Note: the PDK is modified. The flow below ran on IHP SG13G2 with a modified .lib file, in which the cells' delays, pin capacitances and power were randomly rescaled. The results are therefore not those of the original IHP SG13G2. The other PDK files (.lef, .gds, wire RC) are unchanged.

## src/rtl/paddle_ctrl.sv

```systemverilog
// Paddle position controller: banks rotary step pulses into a saturating signed
// backlog and slews the paddle one STEP per frame, clamped to the playfield.
module paddle_ctrl #(
  parameter int unsigned SCREEN_H    = 480,
  parameter int unsigned PADDLE_H    = 64,
  parameter int unsigned STEP        = 8,
  parameter int unsigned POS_W       = 10,
  parameter int unsigned MAX_PENDING = 7
) (
  input  logic             clk,
  input  logic             rst,
  input  logic             left_op,
  input  logic             right_op,
  input  logic             frame_tick,
  input  logic             center_req,
  output logic [POS_W-1:0] paddle_y,
  output logic             moving,
  output logic             at_top,
  output logic             at_bottom
);

  localparam int unsigned BW = 5;
  localparam int unsigned SW = BW + 1;
  localparam int unsigned PW = POS_W + 1;

  localparam logic [PW-1:0]        Y_MAX  = PW'(SCREEN_H - PADDLE_H);
  localparam logic [PW-1:0]        Y_C    = PW'((SCREEN_H - PADDLE_H) / 2);
  localparam logic [PW-1:0]        STEP_W = PW'(STEP);
  localparam logic signed [SW-1:0] MAXP   = SW'(MAX_PENDING);

  typedef enum logic [1:0] {
    IDLE     = 2'd0,
    SLEW_UP  = 2'd1,
    SLEW_DN  = 2'd2,
    RECENTER = 2'd3
  } state_e;

  state_e               state_q, state_d;
  logic [POS_W-1:0]     y_q, y_d;
  logic signed [BW-1:0] backlog_q, backlog_d;
  logic                 pend_q, pend_d;
  logic                 moving_q, moving_d;

  logic [PW-1:0]        y_ext;
  logic signed [SW-1:0] delta;
  logic signed [SW-1:0] base;
  logic signed [SW-1:0] adj;
  logic signed [SW-1:0] sum;

  always_ff @(posedge clk or posedge rst) begin
    if (rst) begin
      state_q   <= IDLE;
      y_q       <= POS_W'(Y_C);
      backlog_q <= '0;
      pend_q    <= 1'b0;
      moving_q  <= 1'b0;
    end else begin
      state_q   <= state_d;
      y_q       <= y_d;
      backlog_q <= backlog_d;
      pend_q    <= pend_d;
      moving_q  <= moving_d;
    end
  end

  // Move decision uses the registered state, so a pulse on the tick cycle only
  // lands in the backlog and never alters the step taken on that tick.
  always_comb begin
    y_d       = y_q;
    pend_d    = pend_q | center_req;
    base      = {backlog_q[BW-1], backlog_q};
    adj       = '0;
    delta     = '0;
    sum       = '0;
    backlog_d = backlog_q;
    state_d   = IDLE;
    moving_d  = 1'b0;
    y_ext     = {1'b0, y_q};

    if (right_op && !left_op) begin
      delta = SW'(1);
    end else if (left_op && !right_op) begin
      delta = -SW'(1);
    end

    if (frame_tick) begin
      case (state_q)
        SLEW_UP: begin
          if (y_q == '0) begin
            base = '0;
          end else begin
            y_d = (y_ext < STEP_W) ? '0 : POS_W'(y_ext - STEP_W);
            adj = SW'(1);
          end
        end
        SLEW_DN: begin
          if (y_ext == Y_MAX) begin
            base = '0;
          end else begin
            y_d = ((y_ext + STEP_W) > Y_MAX) ? POS_W'(Y_MAX) : POS_W'(y_ext + STEP_W);
            adj = -SW'(1);
          end
        end
        RECENTER: begin
          y_d    = POS_W'(Y_C);
          pend_d = 1'b0;
        end
        default: ;
      endcase
    end

    sum = base + adj + delta;
    if (sum > MAXP) begin
      sum = MAXP;
    end else if (sum < -MAXP) begin
      sum = -MAXP;
    end
    backlog_d = BW'(sum);

    if (frame_tick && state_q == RECENTER) begin
      backlog_d = '0;
    end

    if (pend_d) begin
      state_d = RECENTER;
    end else if (backlog_d[BW-1]) begin
      state_d = SLEW_UP;
    end else if (backlog_d != '0) begin
      state_d = SLEW_DN;
    end
    moving_d = (backlog_d != '0);
  end

  assign paddle_y  = y_q;
  assign moving    = moving_q;
  assign at_top    = (y_q == '0);
  assign at_bottom = ({1'b0, y_q} == Y_MAX);

endmodule

```

## config.mk

```make
export PLATFORM = ihp-sg13g2
export DESIGN_NAME = paddle_ctrl
export DESIGN_NICKNAME = d
export VERILOG_FILES = /design/src/rtl/paddle_ctrl.sv
export SDC_FILE = /design/constraint.sdc
export NUM_CORES = 1
export LEC_CHECK = 0
export BUFFER_PORTS_ARGS = -buffer_cell sg13g2_buf_2
export CORE_MARGIN = 20
export CORE_UTILIZATION = 53
export DETAILED_ROUTE_END_ITERATION = 8
export LIB_FILES = /design/modified/sg13g2_stdcell_typ_1p20V_25C.lib
export PLACE_DENSITY = 0.77
export SYNTH_ARGS = -nofsm -noshare
export SYNTH_HDL_FRONTEND = slang
export SYNTH_SLANG_ARGS = --single-unit
```

## constraint.sdc

```tcl
create_clock -name clk -period 3.4 [get_ports clk]
set_clock_uncertainty 0.15 [all_clocks]
set_input_delay 0.68 -clock clk [delete_from_list [all_inputs] [get_ports clk]]
set_output_delay 0.68 -clock clk [all_outputs]
set_load 0.01 [all_outputs]
```

## ihp-sg13g2_excerpts/config.mk

```make
# Excerpt of ihp-sg13g2/config.mk
# A value set with ?= is a default, which the design's own settings replace.
export DONT_USE_CELLS += \
sg13g2_lgcp_1 \
sg13g2_sighold \
sg13g2_slgcp_1 \
sg13g2_dfrbp_2
export MIN_ROUTING_LAYER    ?= Metal2
export MAX_ROUTING_LAYER    ?= Metal5
```

## ihp-sg13g2_excerpts/tech.lef

```lef
# Excerpt of ihp-sg13g2/lef/sg13g2_tech.lef
LAYER Metal2
  TYPE ROUTING ;
  DIRECTION VERTICAL ;
  PITCH 0.48 ;
  WIDTH 0.20 ;
END Metal2
LAYER Metal3
  TYPE ROUTING ;
  DIRECTION HORIZONTAL ;
  PITCH 0.42 ;
  WIDTH 0.20 ;
END Metal3
LAYER Metal4
  TYPE ROUTING ;
  DIRECTION VERTICAL ;
  PITCH 0.48 ;
  WIDTH 0.20 ;
END Metal4
LAYER Metal5
  TYPE ROUTING ;
  DIRECTION HORIZONTAL ;
  PITCH 0.42 ;
  WIDTH 0.20 ;
END Metal5
# Excerpt of ihp-sg13g2/lef/sg13g2_stdcell.lef
SITE CoreSite
  CLASS CORE ;
  SIZE 0.48 BY 3.78 ;
END CoreSite
```

## ihp-sg13g2_excerpts/setRC.tcl

```tcl
# Excerpt of ihp-sg13g2/setRC.tcl
# Resistance in kohm and capacitance in pF, per um of wire. Final timing uses extracted values instead.
set_layer_rc -layer Metal2 -resistance 2.53519E-03 -capacitance 1.69121E-04
set_layer_rc -layer Metal3 -resistance 1.54329E-03 -capacitance 1.82832E-04
set_layer_rc -layer Metal4 -resistance 6.31424E-04 -capacitance 1.66454E-04
set_layer_rc -layer Metal5 -resistance 6.84051E-04 -capacitance 8.57431E-05
set_wire_rc -signal -resistance 2.07259E-03 -capacitance 1.73072E-04
set_wire_rc -clock -resistance 2.48603E-03 -capacitance 1.44812E-04
```

## ihp-sg13g2_excerpts/modified/cells.lib

```liberty
/* Modified .lib (not the original IHP SG13G2 values) */
/* An excerpt, not the whole library; the values are the modified ones that the flow read. It holds,
   for a selection of cell families, the type with the most total area after synthesis of the first
   run. It also covers part of the worst setup path after layout of the first run. Delay tables are
   given for some arcs of that path, cut to the rows and columns near its slews and loads. Where
   several tables fit an arc's edges, the slowest sets its delay; tables that set no delay on this
   path are left out. Further tables are examples, with their first few index points only.
   Everything else is left out. */
/* /design/modified/sg13g2_stdcell_typ_1p20V_25C.lib (modified) */
library (sg13g2_stdcell_typ_1p20V_25C) {
  delay_model : table_lookup;
  capacitive_load_unit (1,pf);
  leakage_power_unit : "1pW";
  time_unit : "1ns";
  voltage_unit : "1V";
  input_threshold_pct_fall : 50;
  input_threshold_pct_rise : 50;
  nom_voltage : 1.2;
  output_threshold_pct_fall : 50;
  output_threshold_pct_rise : 50;
  slew_lower_threshold_pct_fall : 20;
  slew_lower_threshold_pct_rise : 20;
  slew_upper_threshold_pct_fall : 80;
  slew_upper_threshold_pct_rise : 80;
  power_lut_template (POWER_7x7ds1) {
    variable_1 : input_transition_time;
    variable_2 : total_output_net_capacitance;
  }
  lu_table_template (TIMING_DELAY_7x7ds1) {
    variable_1 : input_net_transition;
    variable_2 : total_output_net_capacitance;
  }
  power_lut_template (passive_POWER_7x1ds1) {
    variable_1 : input_transition_time;
  }
  cell (sg13g2_a21o_1) {
    area : 12.7008;
    pin (X) {
      direction : "output";
      function : "((A1*A2)+B1)";
      timing () {
        related_pin : "A2";
        timing_sense : positive_unate;
        timing_type : combinational;
        when : "!B1";
        cell_fall (TIMING_DELAY_7x7ds1) {
          index_1 ("0.0186, 0.0966, 0.174");
          index_2 ("0.0234, 0.039");
          values ( \
            "0.206291, 0.251516", \
            "0.246177, 0.291325", \
            "0.275084, 0.320603" \
          );
        }
      }
    }
    pin (A1) {
      direction : "input";
      capacitance : 0.00385896;
      rise_capacitance : 0.00384817;
      fall_capacitance : 0.00386977;
    }
    pin (A2) {
      direction : "input";
      capacitance : 0.00398642;
      rise_capacitance : 0.00404897;
      fall_capacitance : 0.00392386;
    }
    pin (B1) {
      direction : "input";
      capacitance : 0.00373691;
      rise_capacitance : 0.00382826;
      fall_capacitance : 0.00364558;
    }
  }
  cell (sg13g2_a21oi_1) {
    area : 9.072;
    cell_leakage_power : 313.667;
    pin (Y) {
      direction : "output";
      function : "!((A1*A2)+B1)";
      internal_power () {
        related_pin : "B1";
        rise_power (POWER_7x7ds1) {
          index_1 ("0.0186, 0.0966, 0.174");
          index_2 ("0.001, 0.0234");
          values ( \
            "0.00275597, 0.00330585", \
            "0.00268293, 0.00300001", \
            "0.00287217, 0.00290594" \
          );
        }
      }
    }
    pin (A1) {
      direction : "input";
      capacitance : 0.00427977;
      rise_capacitance : 0.00424001;
      fall_capacitance : 0.00431953;
    }
    pin (A2) {
      direction : "input";
      capacitance : 0.00433028;
      rise_capacitance : 0.00439606;
      fall_capacitance : 0.00426449;
    }
    pin (B1) {
      direction : "input";
      capacitance : 0.00408717;
      rise_capacitance : 0.0041873;
      fall_capacitance : 0.00398706;
    }
  }
  cell (sg13g2_and2_1) {
    area : 9.072;
    cell_leakage_power : 377.051;
    pin (X) {
      direction : "output";
      function : "(A*B)";
    }
    pin (A) {
      direction : "input";
      capacitance : 0.00264426;
      rise_capacitance : 0.00264614;
      fall_capacitance : 0.00264237;
    }
    pin (B) {
      direction : "input";
      capacitance : 0.00263756;
      rise_capacitance : 0.00269308;
      fall_capacitance : 0.00258205;
    }
  }
  cell (sg13g2_and3_1) {
    area : 12.7008;
    pin (X) {
      direction : "output";
      function : "(A*B*C)";
      timing () {
        related_pin : "B";
        timing_sense : positive_unate;
        timing_type : combinational;
        cell_fall (TIMING_DELAY_7x7ds1) {
          index_1 ("0.0966, 0.174, 0.3294");
          index_2 ("0.001, 0.0234, 0.039");
          values ( \
            "0.130172, 0.204709, 0.249521", \
            "0.160989, 0.237692, 0.282576", \
            "0.205109, 0.286626, 0.331678" \
          );
        }
      }
    }
    pin (A) {
      direction : "input";
      capacitance : 0.00263715;
      rise_capacitance : 0.00262974;
      fall_capacitance : 0.00264454;
    }
    pin (B) {
      direction : "input";
      capacitance : 0.00261499;
      rise_capacitance : 0.00265879;
      fall_capacitance : 0.00257118;
    }
    pin (C) {
      direction : "input";
      capacitance : 0.00262338;
      rise_capacitance : 0.00267967;
      fall_capacitance : 0.00256708;
    }
  }
  cell (sg13g2_buf_2) {
    area : 9.072;
    pin (X) {
      direction : "output";
      function : "A";
      timing () {
        related_pin : "A";
        timing_sense : positive_unate;
        timing_type : combinational;
        cell_rise (TIMING_DELAY_7x7ds1) {
          index_1 ("0.0186, 0.0966");
          index_2 ("0.001, 0.0468");
          values ( \
            "0.0829811, 0.186779", \
            "0.138392, 0.24379" \
          );
        }
      }
    }
    pin (A) {
      direction : "input";
      capacitance : 0.00358839;
      rise_capacitance : 0.00364831;
      fall_capacitance : 0.00352846;
    }
  }
  cell (sg13g2_buf_8) {
    area : 23.5872;
    cell_leakage_power : 1780.21;
    pin (X) {
      direction : "output";
      function : "A";
    }
    pin (A) {
      direction : "input";
      capacitance : 0.0117351;
      rise_capacitance : 0.0119311;
      fall_capacitance : 0.0115391;
    }
  }
  cell (sg13g2_dfrbpq_1) {
    area : 48.9888;
    cell_leakage_power : 1255.87;
    pin (Q) {
      direction : "output";
      function : "IQ";
      timing () {
        related_pin : "CLK";
        timing_sense : non_unate;
        timing_type : rising_edge;
        cell_rise (TIMING_DELAY_7x7ds1) {
          index_1 ("0.0186, 0.0966, 0.174");
          index_2 ("0.001, 0.0234");
          values ( \
            "0.159438, 0.225987", \
            "0.197761, 0.264896", \
            "0.223943, 0.290955" \
          );
        }
      }
    }
    pin (CLK) {
      direction : "input";
      capacitance : 0.00312974;
      rise_capacitance : 0.00335537;
      fall_capacitance : 0.0028665;
      internal_power () {
        rise_power (passive_POWER_7x1ds1) {
          index_1 ("0.0186, 0.0966");
          values ( \
            "0.0113782, 0.0109803" \
          );
        }
      }
    }
    pin (D) {
      direction : "input";
      capacitance : 0.00160417;
      rise_capacitance : 0.00159277;
      fall_capacitance : 0.00161558;
    }
    pin (RESET_B) {
      direction : "input";
      capacitance : 0.00574793;
      rise_capacitance : 0.00575915;
      fall_capacitance : 0.00573857;
    }
    ff (IQ,IQN) {
      clear : "RESET_B'";
      clocked_on : "CLK";
      next_state : "D";
    }
  }
  cell (sg13g2_inv_1) {
    area : 5.4432;
    cell_leakage_power : 153.098;
    pin (Y) {
      direction : "output";
      function : "!(A)";
      timing () {
        related_pin : "A";
        timing_sense : negative_unate;
        timing_type : combinational;
        cell_rise (TIMING_DELAY_7x7ds1) {
          index_1 ("0.0186, 0.0966, 0.174");
          index_2 ("0.001, 0.0234");
          values ( \
            "0.0283793, 0.117158", \
            "0.0549701, 0.175783", \
            "0.0682538, 0.222221" \
          );
        }
      }
    }
    pin (A) {
      direction : "input";
      capacitance : 0.00381371;
      rise_capacitance : 0.00388254;
      fall_capacitance : 0.00374489;
    }
  }
  cell (sg13g2_mux2_2) {
    area : 19.9584;
    cell_leakage_power : 831.995;
    pin (X) {
      direction : "output";
      function : "(!S*A0)+(S*A1)";
      timing () {
        related_pin : "A0";
        timing_sense : positive_unate;
        timing_type : combinational;
        cell_rise (TIMING_DELAY_7x7ds1) {
          index_1 ("0.0186, 0.0966, 0.174");
          index_2 ("0.001, 0.0468");
          values ( \
            "0.126916, 0.236544", \
            "0.180041, 0.290301", \
            "0.218636, 0.33121" \
          );
        }
      }
    }
    pin (A0) {
      direction : "input";
      capacitance : 0.00288296;
      rise_capacitance : 0.00292401;
      fall_capacitance : 0.0028419;
    }
    pin (A1) {
      direction : "input";
      capacitance : 0.00299028;
      rise_capacitance : 0.00303148;
      fall_capacitance : 0.00294909;
    }
    pin (S) {
      direction : "input";
      capacitance : 0.00524387;
      rise_capacitance : 0.00529214;
      fall_capacitance : 0.00519558;
    }
  }
  cell (sg13g2_nand2_1) {
    area : 7.2576;
    cell_leakage_power : 160.866;
    pin (Y) {
      direction : "output";
      function : "!(A*B)";
    }
    pin (A) {
      direction : "input";
      capacitance : 0.00337654;
      rise_capacitance : 0.00342534;
      fall_capacitance : 0.00332774;
    }
    pin (B) {
      direction : "input";
      capacitance : 0.0034844;
      rise_capacitance : 0.00362236;
      fall_capacitance : 0.00334643;
    }
  }
  cell (sg13g2_nand3b_1) {
    area : 12.7008;
    pin (Y) {
      direction : "output";
      function : "!(!A_N*B*C)";
      timing () {
        related_pin : "B";
        timing_sense : negative_unate;
        timing_type : combinational;
        cell_fall (TIMING_DELAY_7x7ds1) {
          index_1 ("0.0186, 0.0966");
          index_2 ("0.001, 0.0234");
          values ( \
            "0.102341, 0.350204", \
            "0.147471, 0.411209" \
          );
        }
      }
    }
    pin (A_N) {
      direction : "input";
      capacitance : 0.0026004;
      rise_capacitance : 0.00263545;
      fall_capacitance : 0.00256533;
    }
    pin (B) {
      direction : "input";
      capacitance : 0.00347852;
      rise_capacitance : 0.00360218;
      fall_capacitance : 0.00335483;
    }
    pin (C) {
      direction : "input";
      capacitance : 0.00349811;
      rise_capacitance : 0.00364005;
      fall_capacitance : 0.00335618;
    }
  }
  cell (sg13g2_nor2_1) {
    area : 7.2576;
    cell_leakage_power : 147.604;
    pin (Y) {
      direction : "output";
      function : "!(A+B)";
      timing () {
        related_pin : "A";
        timing_sense : negative_unate;
        timing_type : combinational;
        cell_rise (TIMING_DELAY_7x7ds1) {
          index_1 ("0.0186, 0.0966");
          index_2 ("0.001, 0.0234");
          values ( \
            "0.0654387, 0.269751", \
            "0.102353, 0.318302" \
          );
        }
      }
    }
    pin (A) {
      direction : "input";
      capacitance : 0.00364882;
      rise_capacitance : 0.00361462;
      fall_capacitance : 0.00368302;
    }
    pin (B) {
      direction : "input";
      capacitance : 0.00350287;
      rise_capacitance : 0.00359132;
      fall_capacitance : 0.00341441;
    }
  }
  cell (sg13g2_o21ai_1) {
    area : 9.072;
    cell_leakage_power : 273.542;
    pin (Y) {
      direction : "output";
      function : "!((A1+A2)*B1)";
      timing () {
        related_pin : "B1";
        timing_sense : negative_unate;
        timing_type : combinational;
        when : "(!A1 * A2)";
        cell_rise (TIMING_DELAY_7x7ds1) {
          index_1 ("0.0966, 0.174, 0.3294");
          index_2 ("0.001, 0.0234");
          values ( \
            "0.0694889, 0.204686", \
            "0.0868921, 0.254995", \
            "0.111557, 0.335791" \
          );
        }
      }
      internal_power () {
        related_pin : "B1";
        rise_power (POWER_7x7ds1) {
          index_1 ("0.0186, 0.0966, 0.174");
          index_2 ("0.001, 0.0234, 0.039");
          values ( \
            "0.00122556, 0.00159721, 0.00159169", \
            "0.00111457, 0.0014264, 0.00145461", \
            "0.00122187, 0.00132172, 0.0014204" \
          );
        }
      }
    }
    pin (A1) {
      direction : "input";
      capacitance : 0.00458531;
      rise_capacitance : 0.00471128;
      fall_capacitance : 0.00445933;
    }
    pin (A2) {
      direction : "input";
      capacitance : 0.00454322;
      rise_capacitance : 0.00479745;
      fall_capacitance : 0.00428898;
    }
    pin (B1) {
      direction : "input";
      capacitance : 0.0043651;
      rise_capacitance : 0.00448748;
      fall_capacitance : 0.00424271;
    }
  }
  cell (sg13g2_or3_1) {
    area : 12.7008;
    pin (X) {
      direction : "output";
      function : "(A+B+C)";
      timing () {
        related_pin : "C";
        timing_sense : positive_unate;
        timing_type : combinational;
        cell_fall (TIMING_DELAY_7x7ds1) {
          index_1 ("0.174, 0.3294");
          index_2 ("0.001, 0.0234, 0.039");
          values ( \
            "0.22518, 0.330229, 0.383079", \
            "0.273159, 0.381215, 0.43416" \
          );
        }
      }
    }
    pin (A) {
      direction : "input";
      capacitance : 0.00358004;
      rise_capacitance : 0.00359464;
      fall_capacitance : 0.00356545;
    }
    pin (B) {
      direction : "input";
      capacitance : 0.00348813;
      rise_capacitance : 0.00353884;
      fall_capacitance : 0.00343741;
    }
    pin (C) {
      direction : "input";
      capacitance : 0.00331625;
      rise_capacitance : 0.00344916;
      fall_capacitance : 0.00318336;
    }
  }
  cell (sg13g2_or4_1) {
    area : 14.5152;
    cell_leakage_power : 362.398;
    pin (X) {
      direction : "output";
      function : "(A+B+C+D)";
    }
    pin (A) {
      direction : "input";
      capacitance : 0.00357123;
      rise_capacitance : 0.00358941;
      fall_capacitance : 0.00355306;
    }
    pin (B) {
      direction : "input";
      capacitance : 0.00344607;
      rise_capacitance : 0.00349451;
      fall_capacitance : 0.00339764;
    }
    pin (C) {
      direction : "input";
      capacitance : 0.00340086;
      rise_capacitance : 0.00347121;
      fall_capacitance : 0.00333052;
    }
    pin (D) {
      direction : "input";
      capacitance : 0.00328756;
      rise_capacitance : 0.00343147;
      fall_capacitance : 0.00314365;
    }
  }
  cell (sg13g2_tielo) {
    area : 7.2576;
    cell_leakage_power : 164.867;
    pin (L_LO) {
      direction : "output";
      function : "0";
    }
  }
  cell (sg13g2_xnor2_1) {
    area : 14.5152;
    cell_leakage_power : 280.464;
    pin (Y) {
      direction : "output";
      function : "!(A^B)";
    }
    pin (A) {
      direction : "input";
      capacitance : 0.00657749;
      rise_capacitance : 0.00661633;
      fall_capacitance : 0.00653866;
    }
    pin (B) {
      direction : "input";
      capacitance : 0.00595332;
      rise_capacitance : 0.00597824;
      fall_capacitance : 0.0059284;
    }
  }
  cell (sg13g2_xor2_1) {
    area : 14.5152;
    pin (X) {
      direction : "output";
      function : "(A^B)";
      timing () {
        related_pin : "B";
        timing_sense : positive_unate;
        timing_type : combinational;
        when : "!A";
        cell_rise (TIMING_DELAY_7x7ds1) {
          index_1 ("0.0966, 0.174, 0.3294");
          index_2 ("0.001, 0.0234, 0.039");
          values ( \
            "0.159264, 0.355254, 0.489688", \
            "0.191202, 0.387306, 0.521724", \
            "0.238356, 0.434942, 0.569681" \
          );
        }
      }
    }
    pin (A) {
      direction : "input";
      capacitance : 0.00672197;
      rise_capacitance : 0.00680197;
      fall_capacitance : 0.00664195;
    }
    pin (B) {
      direction : "input";
      capacitance : 0.00600866;
      rise_capacitance : 0.00610362;
      fall_capacitance : 0.00591371;
    }
  }
}
```

The following results are with the modified .lib, not the original.
==> The excerpt's cells in the synthesized netlist of the first run <==
{ "synth_cell_usage": {"columns": ["cell", "n", "total_area_um2"], "rows": [
  ["dfrbpq_1", 15, 734.8],
  ["o21ai_1", 23, 208.7],
  ["a21oi_1", 19, 172.4],
  ["nand2_1", 22, 159.7],
  ["nor2_1", 21, 152.4],
  ["a21o_1", 9, 114.3],
  ["xnor2_1", 6, 87.1],
  ["and2_1", 9, 81.6],
  ["inv_1", 13, 70.8],
  ["xor2_1", 4, 58.1],
  ["buf_8", 2, 47.2],
  ["or4_1", 3, 43.5],
  ["and3_1", 2, 25.4],
  ["nand3b_1", 2, 25.4],
  ["mux2_2", 1, 20.0],
  ["or3_1", 1, 12.7],
  ["tielo", 1, 7.3],
  ["other types (16)", 55, 578.5],
  ["total", 208, 2599.7]
]} }

==> Worst setup path after layout of the first run, arc by arc <==
With extracted wires. A load is pins plus wire; the timer also models wire resistance, so a delay can differ from the table's value at that load.
{ "layout_path_start": {"path_kind": "input to register", "input_arrival_ns": 0.6800} }
{ "layout_path_arcs": {"columns": ["cell", "arc", "edges", "wire_delay_in_ns", "in_slew_ns", "fanout", "load_cap_pF", "arc_delay_ns"], "rows": [
  ["buf_2", "A to X", "rise to rise", 0.0001, 0.0002, 5, 0.0252, 0.1244],
  ["nand3b_1", "B to Y", "rise to fall", 0.0005, 0.0893, 3, 0.0172, 0.3326],
  ["or3_1", "C to X", "fall to fall", 0.0002, 0.3018, 2, 0.0102, 0.3088],
  ["a21o_1", "A2 to X", "fall to fall", 0.0001, 0.0823, 8, 0.0364, 0.2762],
  ["and3_1", "B to X", "fall to fall", 0.0006, 0.1541, 1, 0.0049, 0.1663],
  ["a221oi_1", "A2 to Y", "fall to rise", 0.0000, 0.0450, 2, 0.0150, 0.3172],
  ["xor2_1", "B to X", "rise to rise", 0.0001, 0.3228, 4, 0.0200, 0.4033],
  ["nand3_1", "C to Y", "rise to fall", 0.0002, 0.3317, 2, 0.0108, 0.3623],
  ["o21ai_1", "B1 to Y", "fall to rise", 0.0001, 0.2527, 1, 0.0023, 0.1106]
]} }
{ "layout_path_end": {"arrival_time_ns": 3.0836, "required_ns": 3.4010, "slack_ns": 0.3174} }

The following results are with the modified .lib, not the original.
==> results.cfg, run 1 <==
[route]
drc = 0
dr.pass1.iters = 4
wl_per_cell_um = 22.0
vias = 1536
drt.antenna.violating_nets = 0
wirelength_mm = 5.17
via_per_inst = 6.54
drtIter0Drc = 100

[clocking]
cts_resized = 0
clkLatencyLatePin_ps = 300
ctsHtreeMaxLevel = 2
cts.clk_slew.worst_paths_ps = 60
cts.sinks = 15
cts_setup_buffers = 0
cts_root_buf = buf_4
postCtsHoldBufs = 0
cts_max_path_buffers = 2
cts_tree = done
cts_buffers = 5

[cells_and_area]
nets = 242
postLayoutCellArea_um2 = 2820
drive_above_1_share_pct = 12.3
final_core_util_pct = 63.0
fin_cells = 235
syn_to_final_growth_pct = 8.44
final_common_cell = o21ai_1
final_cell_mix = o21ai_1 (23), nand2_1 (22), nor2_1 (21)
diodes = 0
fill_cells = 254

[placed_design]
place_ws_ps = 41.8
io_buffers = 15
placedCellCount = 229
gp_congestion = 0.500
placed_cell_area_um2 = 2740
dp_hpwl_mm = 4.12

[worst_setup_path]
startpoint_type = primary input
worst_ep_required_time_ps = 3400
crit_fanout = 8
r2r-start = paddle_y[7]$_DFFE_PP1P_
crit_arrival_ps = 3080
endpoint_kind = register
startpoint = frame_tick
path_class = in -> reg

[power]
p_per_area_nw_per_um2 = 399
intPower_mw = 0.633
combPwrFrac_pct = 53.9
p_seq_share_pct = 36.3
p_sw_share_pct = 43.7
ir_worst_vdd_mv = 3.03
cellLeakagePower_nw = 311
clockPowerShare_pct = 9.8
p_sw_mw = 0.491

[outcome]
status = completed

[timing]
clock.fmax_ghz = 0.324
hold_viol_final = 0
drv_fanout = 0
setup_ws_ps = 317
max_slew_margin_pct = 81.3
rsz0062_at_grt = false
min_period_ps = 3080
fin_tns_setup_ps = 0
finalMaxSlewViolations = 0
period_share_pct = 90.7
tightest_slew_ps = 468
setup_violations = 0

[logic_synthesis]
synth_warnings = 1
avgSynthCellArea_um2 = 12.5
synth.distinct_cells = 33
netlist_area_um2 = 2600
synth_cells = 208
synth-seq-cells = 15
ys_seq_area_share_pct = 28.3

[global_route]
grt_use_total_pct = 6.13
antenna_found_initial = 0
grt_pass1_vias = 1439
grt_max_degree = 9
globalRouteOverflowTotal = 0
grt_pass1_wl_mm = 8.60

[floorplan]
dieArea_um2 = 12100
fp.dieW_um = 110
initial_core_util_pct = 58.1
nWellTaps = 0
rows = 17
die-height_um = 110
core_um2 = 4470
num_io_pins = 19

[job]
drv_cap = 0

[hold_path]
hold_class = reg -> reg
hold_start = paddle_y[9]$_DFFE_PP0P_
==> cell usage after synthesis, drive strengths merged <==
cell,n,share of area [%]
a21o,9,4.4
xor2,4,2.2
buf,8,3.8
and3,2,0.98
nor3,8,2.8
nand4,2,0.84
a22oi,8,3.3
a221oi,5,2.8
nand3b,2,0.98
nor2,21,5.9
and4,1,0.63
inv,14,3.1
or2,4,1.6
dfrbpq,15,28
xnor2,6,3.4
or4,3,1.7
o21ai,23,8.0
mux2,2,1.5
nor2b,4,1.5
tielo,1,0.28
nand2b,8,3.2
nand2,22,6.1
and2,9,3.1
nand3,7,2.4
a21oi,19,6.6
or3,1,0.49
==> path summary, 6_finish.rpt <==
path	endpoint	slack, ps	cells after the start
worst max register to register	backlog_q[2]$_DFF_PP0_	360	8
worst max-delay path	backlog_q[2]$_DFF_PP0_	320	9
worst min-delay path	paddle_y[9]$_DFFE_PP0P_	280	1
min in group asynchronous	backlog_q[2]$_DFF_PP0_	650	2
worst min register to register	paddle_y[9]$_DFFE_PP0P_	280	1
max in group asynchronous	paddle_y[5]$_DFFE_PP0P_	1990	3
==> state kept, by name, indices dropped and copies added, names as in the netlist <==
name       cells
paddle_y       7
state_q        2
pend_q         1
backlog_q      4
moving         1
==> final cells by class <==
| cell class | instances | area [um2] | area share (%) |
|---|---|---|---|
| sequential | 15 | 735 | 26.1 |
| multi-input combinational | 170 | 1680 | 59.5 |
| timing repair buffer | 27 | 223 | 7.92 |
| tie | 3 | 21.8 | 0.772 |
| inverter | 14 | 81.6 | 2.90 |
| clock buffer | 6 | 79.8 | 2.83 |
==> worst max-delay path: stages <==
cell and delay [ps]:
buf_2 120, nand3b_1 330, or3_1 310, a21o_1 280, and3_1 170, a221oi_1 320
xor2_1 400, nand3_1 360, o21ai_1 110
==> through the flow <==
step / power (mW) / hold WS (ps)
floorplan: 0.877 / 241
global placement: 0.992 / 259
detailed placement: 1.01 / 262
CTS: 1.12 / 282
global route: 1.21 / 325
finish: 1.12 / 281
==> routing by layer <==
metal / vias up / GRT usage, % / wire [um]
Metal1: 788 / - / -
Metal2: 690 / 16.6 / 2740
Metal3: 58 / 8.77 / 2140
Metal4: 0 / 0.157 / 284
Metal5: - / 0 / 0
==> cells by family after synthesis <==
group	after synthesis	synth area share, %
AOI/OAI and AO/OA	64	25.2
xor gates and xnor gates	10	5.58
buffers and inverters	22	6.91
DFF	15	28.3
muxes	2	1.47
other	1	0.279
and+or+nand+nor	94	32.3
==> power groups by stage <==
| stage | Sequential [mW] | Combinational [mW] | Clock (mW) |
|---|---|---|---|
| 3_5_place_dp | 0.411 | 0.598 | 0 |
| 6_report | 0.408 | 0.606 | 0.110 |
| 2_1_floorplan | 0.413 | 0.464 | 0 |
| 4_1_cts | 0.408 | 0.600 | 0.113 |
| 5_1_grt | 0.414 | 0.673 | 0.119 |
| 3_3_place_gp | 0.410 | 0.582 | 0 |
(Power assumes the default switching activity.)
==> run 2, diff against run 1 <==
ABC_AREA = 1   (was not set)
PLACE_DENSITY = 0.78   (was 0.77)
The following results are with the modified .lib, not the original.
==> results.cfg, run 2 <==
[route]
drc = 0
dr.pass1.iters = 4
wl_metal3_mm = 2.22
metal2_length_mm = 2.81
via_per_inst = 5.60
drt.antenna.violating_nets = 0
wirelength_mm = 5.50
drtIter0Drc = 74
vias = 1457
dr_wl_metal4_um = 462
wl_per_cell_um = 21.2

[worst_setup_path]
endpoint_kind = register
crit_fanout = 4
path_class = reg -> reg
startpoint_type = register
crit_arrival_ps = 4010
r2r-start = paddle_y[3]$_DFFE_PP0P_
reg2reg_to = state_q[1]$_DFF_PP0_
ff2ff_path_depth = 16
worst_ep_required_time_ps = 3420
r2r_slack_ps = -590

[logic_synthesis]
synth.distinct_cells = 29
avgSynthCellArea_um2 = 12.4
synth-seq-cells = 15
synth_cells = 172
synth.most_common_cell = inv_1
synth_ff_type = dfrbpq_1
yosysTopAreaCell = dfrbpq_1
synth_warnings = 1
ys_seq_area_share_pct = 34.4
synth_common_cells = inv_1 (32), a21oi_1 (23), nor2_1 (23)
synth_top_area_share_pct = 34.4
synthTopCellsByArea = dfrbpq_1 (34%), a21oi_1 (9.8%), xnor2_1 (9.5%), inv_1 (8.1%), nor2_1 (7.8%)
netlist_area_um2 = 2140

[timing]
period_share_pct = 117
finalMaxSlewViolations = 0
drv_fanout = 0
min_period_ps = 3990
max_slew_margin_pct = 60.0
setup_violations = 7
rsz0062_at_grt = true
hold_viol_final = 0
clock.fmax_ghz = 0.251
fin_tns_setup_ps = -2240
setup_ws_ps = -590
tightest_slew_ps = 1000

[cells_and_area]
fill_cells = 178
nets = 265
final_common_cell = buf_1
final_core_util_pct = 75.7
drive_above_1_share_pct = 22.3
largest_reg_flops = 7
syn_to_final_growth_pct = 35.5
fin_cells = 260
final_cell_mix = buf_1 (67), inv_1 (31), buf_2 (22)
postLayoutCellArea_um2 = 2900
diodes = 0

[global_route]
grt_use_total_pct = 7.51
antenna_found_initial = 0
grt_max_degree = 9
grt_pass1_vias = 1463
globalRouteOverflowTotal = 0
grt_pass1_wl_mm = 8.86

[clocking]
cts_tree = done
cts_root_buf = buf_2
cts_max_path_buffers = 2
cts_buffers = 5
postCtsHoldBufs = 0
ctsHtreeMaxLevel = 2
cts.sinks = 15
clkLatencyLatePin_ps = 320
cts.clk_slew.worst_paths_ps = 100

[outcome]
violations = negative setup slack
status = complete, but fails checks

[placed_design]
placedCellCount = 228
dp_hpwl_mm = 3.85
io_buffers = 15
placed_cell_area_um2 = 2590
gp_congestion = 0.478

[floorplan]
die-height_um = 104
initial_core_util_pct = 55.8
rows = 16
num_io_pins = 19
fp.dieW_um = 104
core_um2 = 3830
nWellTaps = 0
dieArea_um2 = 10700

[power]
p_per_area_nw_per_um2 = 451
ir_worst_vdd_mv = 7.51
cellLeakagePower_nw = 197

[hold_path]
hold_start = pend_q$_DFF_PP0_
holdPathStages = 2
hold_class = reg -> reg
min_to = pend_q$_DFF_PP0_

[job]
drv_cap = 0
run 2: cells by family (layout without fill, tap and decap cells):
group	after synthesis	after routing	synth area share, %
DFF	15	15	34.4
buffers and inverters	38	124	10.5
other	1	3	0.339
and+or+nand+nor	62	62	25.1
AOI/OAI and AO/OA	41	41	19.5
xor gates and xnor gates	15	15	10.2
run 2: metrics by stage:
step,setup WS [ps],hold WS [ps],power (mW)
CTS,-391,292,1.28
global placement,-174,202,1.07
finish,-590,281,1.31
detailed placement,-545,265,1.10
floorplan,-219,183,0.861
global route,-813,330,1.40
run 2: power by group:
part           switching (mW)  total (mW)  internal (mW)
Clock                  0.0502      0.0924         0.0421
Combinational           0.507       0.832          0.325
Sequential             0.0336       0.384          0.350
Total                   0.591        1.31          0.717
run 2: repair_timing:
item | in CTS | in global routing
setup buffers | 29 | 4
endpoints found under the hold margin | 0 | 0
resized for setup | 13 | 3
pin swaps | 13 | 3
setup endpoints to repair | 7 | 13
run 2: cell type report:
class                   instances  area (um2)  area share [%]
flip-flops and latches         15         740            25.5
multi-input cells             118        1250            43.0
repair buffers                 81         619            21.3
clock buffers                   8        67.1            2.32
tie cells                       3        21.8           0.751
inverters                      35         205            7.07
run 2: worst max-delay path, cell delays in order (launching register included):
cell and delay (ps):
dfrbpq_2 240, nor3_2 190, nand4_1 340, buf_2 250, a21oi_2 200, a21oi_2 180, xnor2_1 280, nand2_2 230
a21oi_2 200, nand2b_1 260, nand2b_2 130, o21ai_1 250, nand2_2 240, a21oi_2 170, a21oi_2 110, o21ai_1 230
nand2_1 180
run 2: worst max-delay path by stage:
stage | startpoint | endpoint | slack (ps) | cells after the start
5_1_grt | paddle_y[3]$_DFFE_PP0P_ | state_q[1]$_DFF_PP0_ | -810 | 17
4_1_cts | paddle_y[4]$_DFFE_PP1P_ | state_q[1]$_DFF_PP0_ | -390 | 17
3_5_place_dp | paddle_y[5]$_DFFE_PP0P_ | state_q[1]$_DFF_PP0_ | -540 | 16
6_report | paddle_y[3]$_DFFE_PP0P_ | state_q[1]$_DFF_PP0_ | -590 | 16
3_3_place_gp | paddle_y[5]$_DFFE_PP0P_ | state_q[1]$_DFF_PP0_ | -170 | 16
2_1_floorplan | paddle_y[4]$_DFFE_PP1P_ | state_q[1]$_DFF_PP0_ | -220 | 16
run 2: routing by layer:
layer	up-vias	GRT usage, %	share of wire, %
Metal1	726	-	-
Metal2	650	20.1	51
Metal3	81	10.4	40
Metal4	0	1.05	8.4
Metal5	-	0	0
==> run 3, diff against run 2 <==
CELL_PAD_IN_SITES_DETAIL_PLACEMENT = 0   (was not set)
CELL_PAD_IN_SITES_GLOBAL_PLACEMENT = 2   (was not set)
CORE_UTILIZATION = 35   (was 53)
PLACE_DENSITY = 0.84   (was 0.78)
The following results are with the modified .lib, not the original.
==> results.cfg, run 3 (same netlist as run 2, synthesis figures left out) <==
[outcome]
status = complete, but fails checks
violations = negative setup slack

[cells_and_area]
final_common_cell = buf_1
largest_reg_flops = 7
fin_cells = 256
final_core_util_pct = 51.3
syn_to_final_growth_pct = 34.0
postLayoutCellArea_um2 = 2870
final_cell_mix = buf_1 (63), inv_1 (32), nor2_1 (21)
drive_above_1_share_pct = 19.5
nets = 261
diodes = 0

[timing]
hold_viol_final = 0
max_slew_margin_pct = 70.6
period_share_pct = 108
finalMaxSlewViolations = 0
drv_fanout = 0
min_period_ps = 3680
setup_violations = 6
clock.fmax_ghz = 0.272
tightest_slew_ps = 737
setup_ws_ps = -277
rsz0062_at_grt = true

[power]
total_power_mw = 1.27
p_sw_share_pct = 42.2
cellLeakagePower_nw = 496
intPower_mw = 0.733
p_seq_share_pct = 30.0
ir_worst_vdd_mv = 3.78
combPwrFrac_pct = 60.6
clockPowerShare_pct = 9.5
p_per_area_nw_per_um2 = 443
p_sw_mw = 0.535

[clocking]
cts_root_buf = buf_4
postCtsHoldBufs = 0
cts_tree = done
cts_buffers = 5
cts_max_path_buffers = 2
ctsHtreeMaxLevel = 2
cts.clk_slew.worst_paths_ps = 60
cts.sinks = 15
clkLatencyLatePin_ps = 310

[worst_setup_path]
startpoint_type = register
crit_chain = inv_4 > nor3_2 > nand4_1 > a21oi_2 > and2_2 > buf_1 > o21ai_1 > a21oi_1 > buf_1 > a21oi_2 > a21oi_2 > xor2_1 > buf_1 > nor2b_2 > nor2_1 > a21oi_1 > o21ai_1 > nand2_1
path_class = reg -> reg
crit_arrival_ps = 3710
worst_ep_required_time_ps = 3430
max_stage_delay_ps = 410
cpLargestDelayFamily = simple AND/OR/NAND/NOR gates
endpoint_kind = register
crit_fanout = 4
slowest_stage = nand4_1
crit_buf_inv = 4

[floorplan]
rows = 19
fp.dieW_um = 118
initial_core_util_pct = 38.3
die-height_um = 118
nWellTaps = 0
num_io_pins = 19
core_um2 = 5580
dieArea_um2 = 14000

[hold_path]
hold_class = reg -> reg

[route]
routed.top_layer = Metal4
vias = 1282
drt.antenna.violating_nets = 0
drc = 0
wirelength_mm = 4.35
dr.pass1.iters = 4
wl_per_cell_um = 17.0
metal2_length_mm = 2.32
via_per_inst = 5.01
drtIter0Drc = 63
wl_metal3_mm = 1.93
dr_wl_metal4_um = 98

[global_route]
grt_pass1_wl_mm = 7.44
grt_pass1_vias = 1370
grt_max_degree = 8
grt_use_total_pct = 4.78
antenna_found_initial = 0
globalRouteOverflowTotal = 0

[placed_design]
place_ws_ps = -319
gp_congestion = 0.500
placed_cell_area_um2 = 2660
placedCellCount = 237
io_buffers = 15
dp_hpwl_mm = 3.64

[job]
drv_cap = 0
-- run 3: changes by cell type in the layout (fill, tap and decap cells not counted), moves of 3 or more --
cell / before / now
nor2_2: 5 / 2
buf_2: 22 / 17
buf_1: 67 / 63
nor2_1: 18 / 21
buf_4: 0 / 5
-- run 3: timing repair --
item / CTS / global route
endpoints found under the setup margin: 7 / 7
gates resized for setup: 6 / 0
setup buffers: 8 / 4
pin swaps: 14 / 14
endpoints found under the hold margin: 0 / 0
-- run 3: metrics by stage --
step / setup TNS (ps) / hold WS (ps)
global placement: -410 / 202
global route: -2490 / 254
CTS: -305 / 233
finish: -800 / 229
floorplan: -343 / 183
detailed placement: -777 / 210
-- run 3: worst reg2reg max path, stage by stage, from the launching register on --
cell and delay [ps]:
dfrbpq_2 220, inv_4 50, nor3_2 150, nand4_1 410
a21oi_2 280, and2_2 220, buf_1 140, o21ai_1 140
a21oi_1 160, buf_1 170, a21oi_2 80, a21oi_2 160
xor2_1 270, buf_1 180, nor2b_2 240, nor2_1 120
a21oi_1 190, o21ai_1 140, nand2_1 110
-- run 3: area by class of cell --
| type | instances | area (um2) |
|---|---|---|
| tie cells | 3 | 21.8 |
| flip-flops and latches | 15 | 740 |
| clock buffers | 8 | 94.3 |
| multi-input cells | 118 | 1220 |
| fillers | 349 | 2720 |
| repair buffers | 77 | 590 |
| inverters | 35 | 203 |
-- run 3: worst paths after layout --
check	start	depth (start not counted)	to	slack, ps
hold reg to reg	pend_q$_DFF_PP0_	2	pend_q$_DFF_PP0_	230
hold / removal	pend_q$_DFF_PP0_	2	pend_q$_DFF_PP0_	230
setup reg to reg	paddle_y[4]$_DFFE_PP1P_	18	state_q[1]$_DFF_PP0_	-280
min in group asynchronous	rst	2	pend_q$_DFF_PP0_	640
setup / recovery	paddle_y[4]$_DFFE_PP1P_	18	state_q[1]$_DFF_PP0_	-280
max in group asynchronous	rst	3	backlog_q[1]$_DFF_PP0_	2050
-- run 3: power by group through the flow --
stage / Combinational (mW) / Clock [mW] / Sequential, mW
floorplan: 0.466 / 0 / 0.394
global placement: 0.712 / 0 / 0.381
detailed placement: 0.720 / 0 / 0.383
CTS: 0.751 / 0.123 / 0.380
global route: 0.854 / 0.132 / 0.384
finish: 0.768 / 0.120 / 0.380
-- run 3: metal layers --
layer	up-vias	track usage (%)
Metal3	20	7.67
Metal1	721	-
Metal5	-	0
Metal4	0	0
Metal2	541	12.0
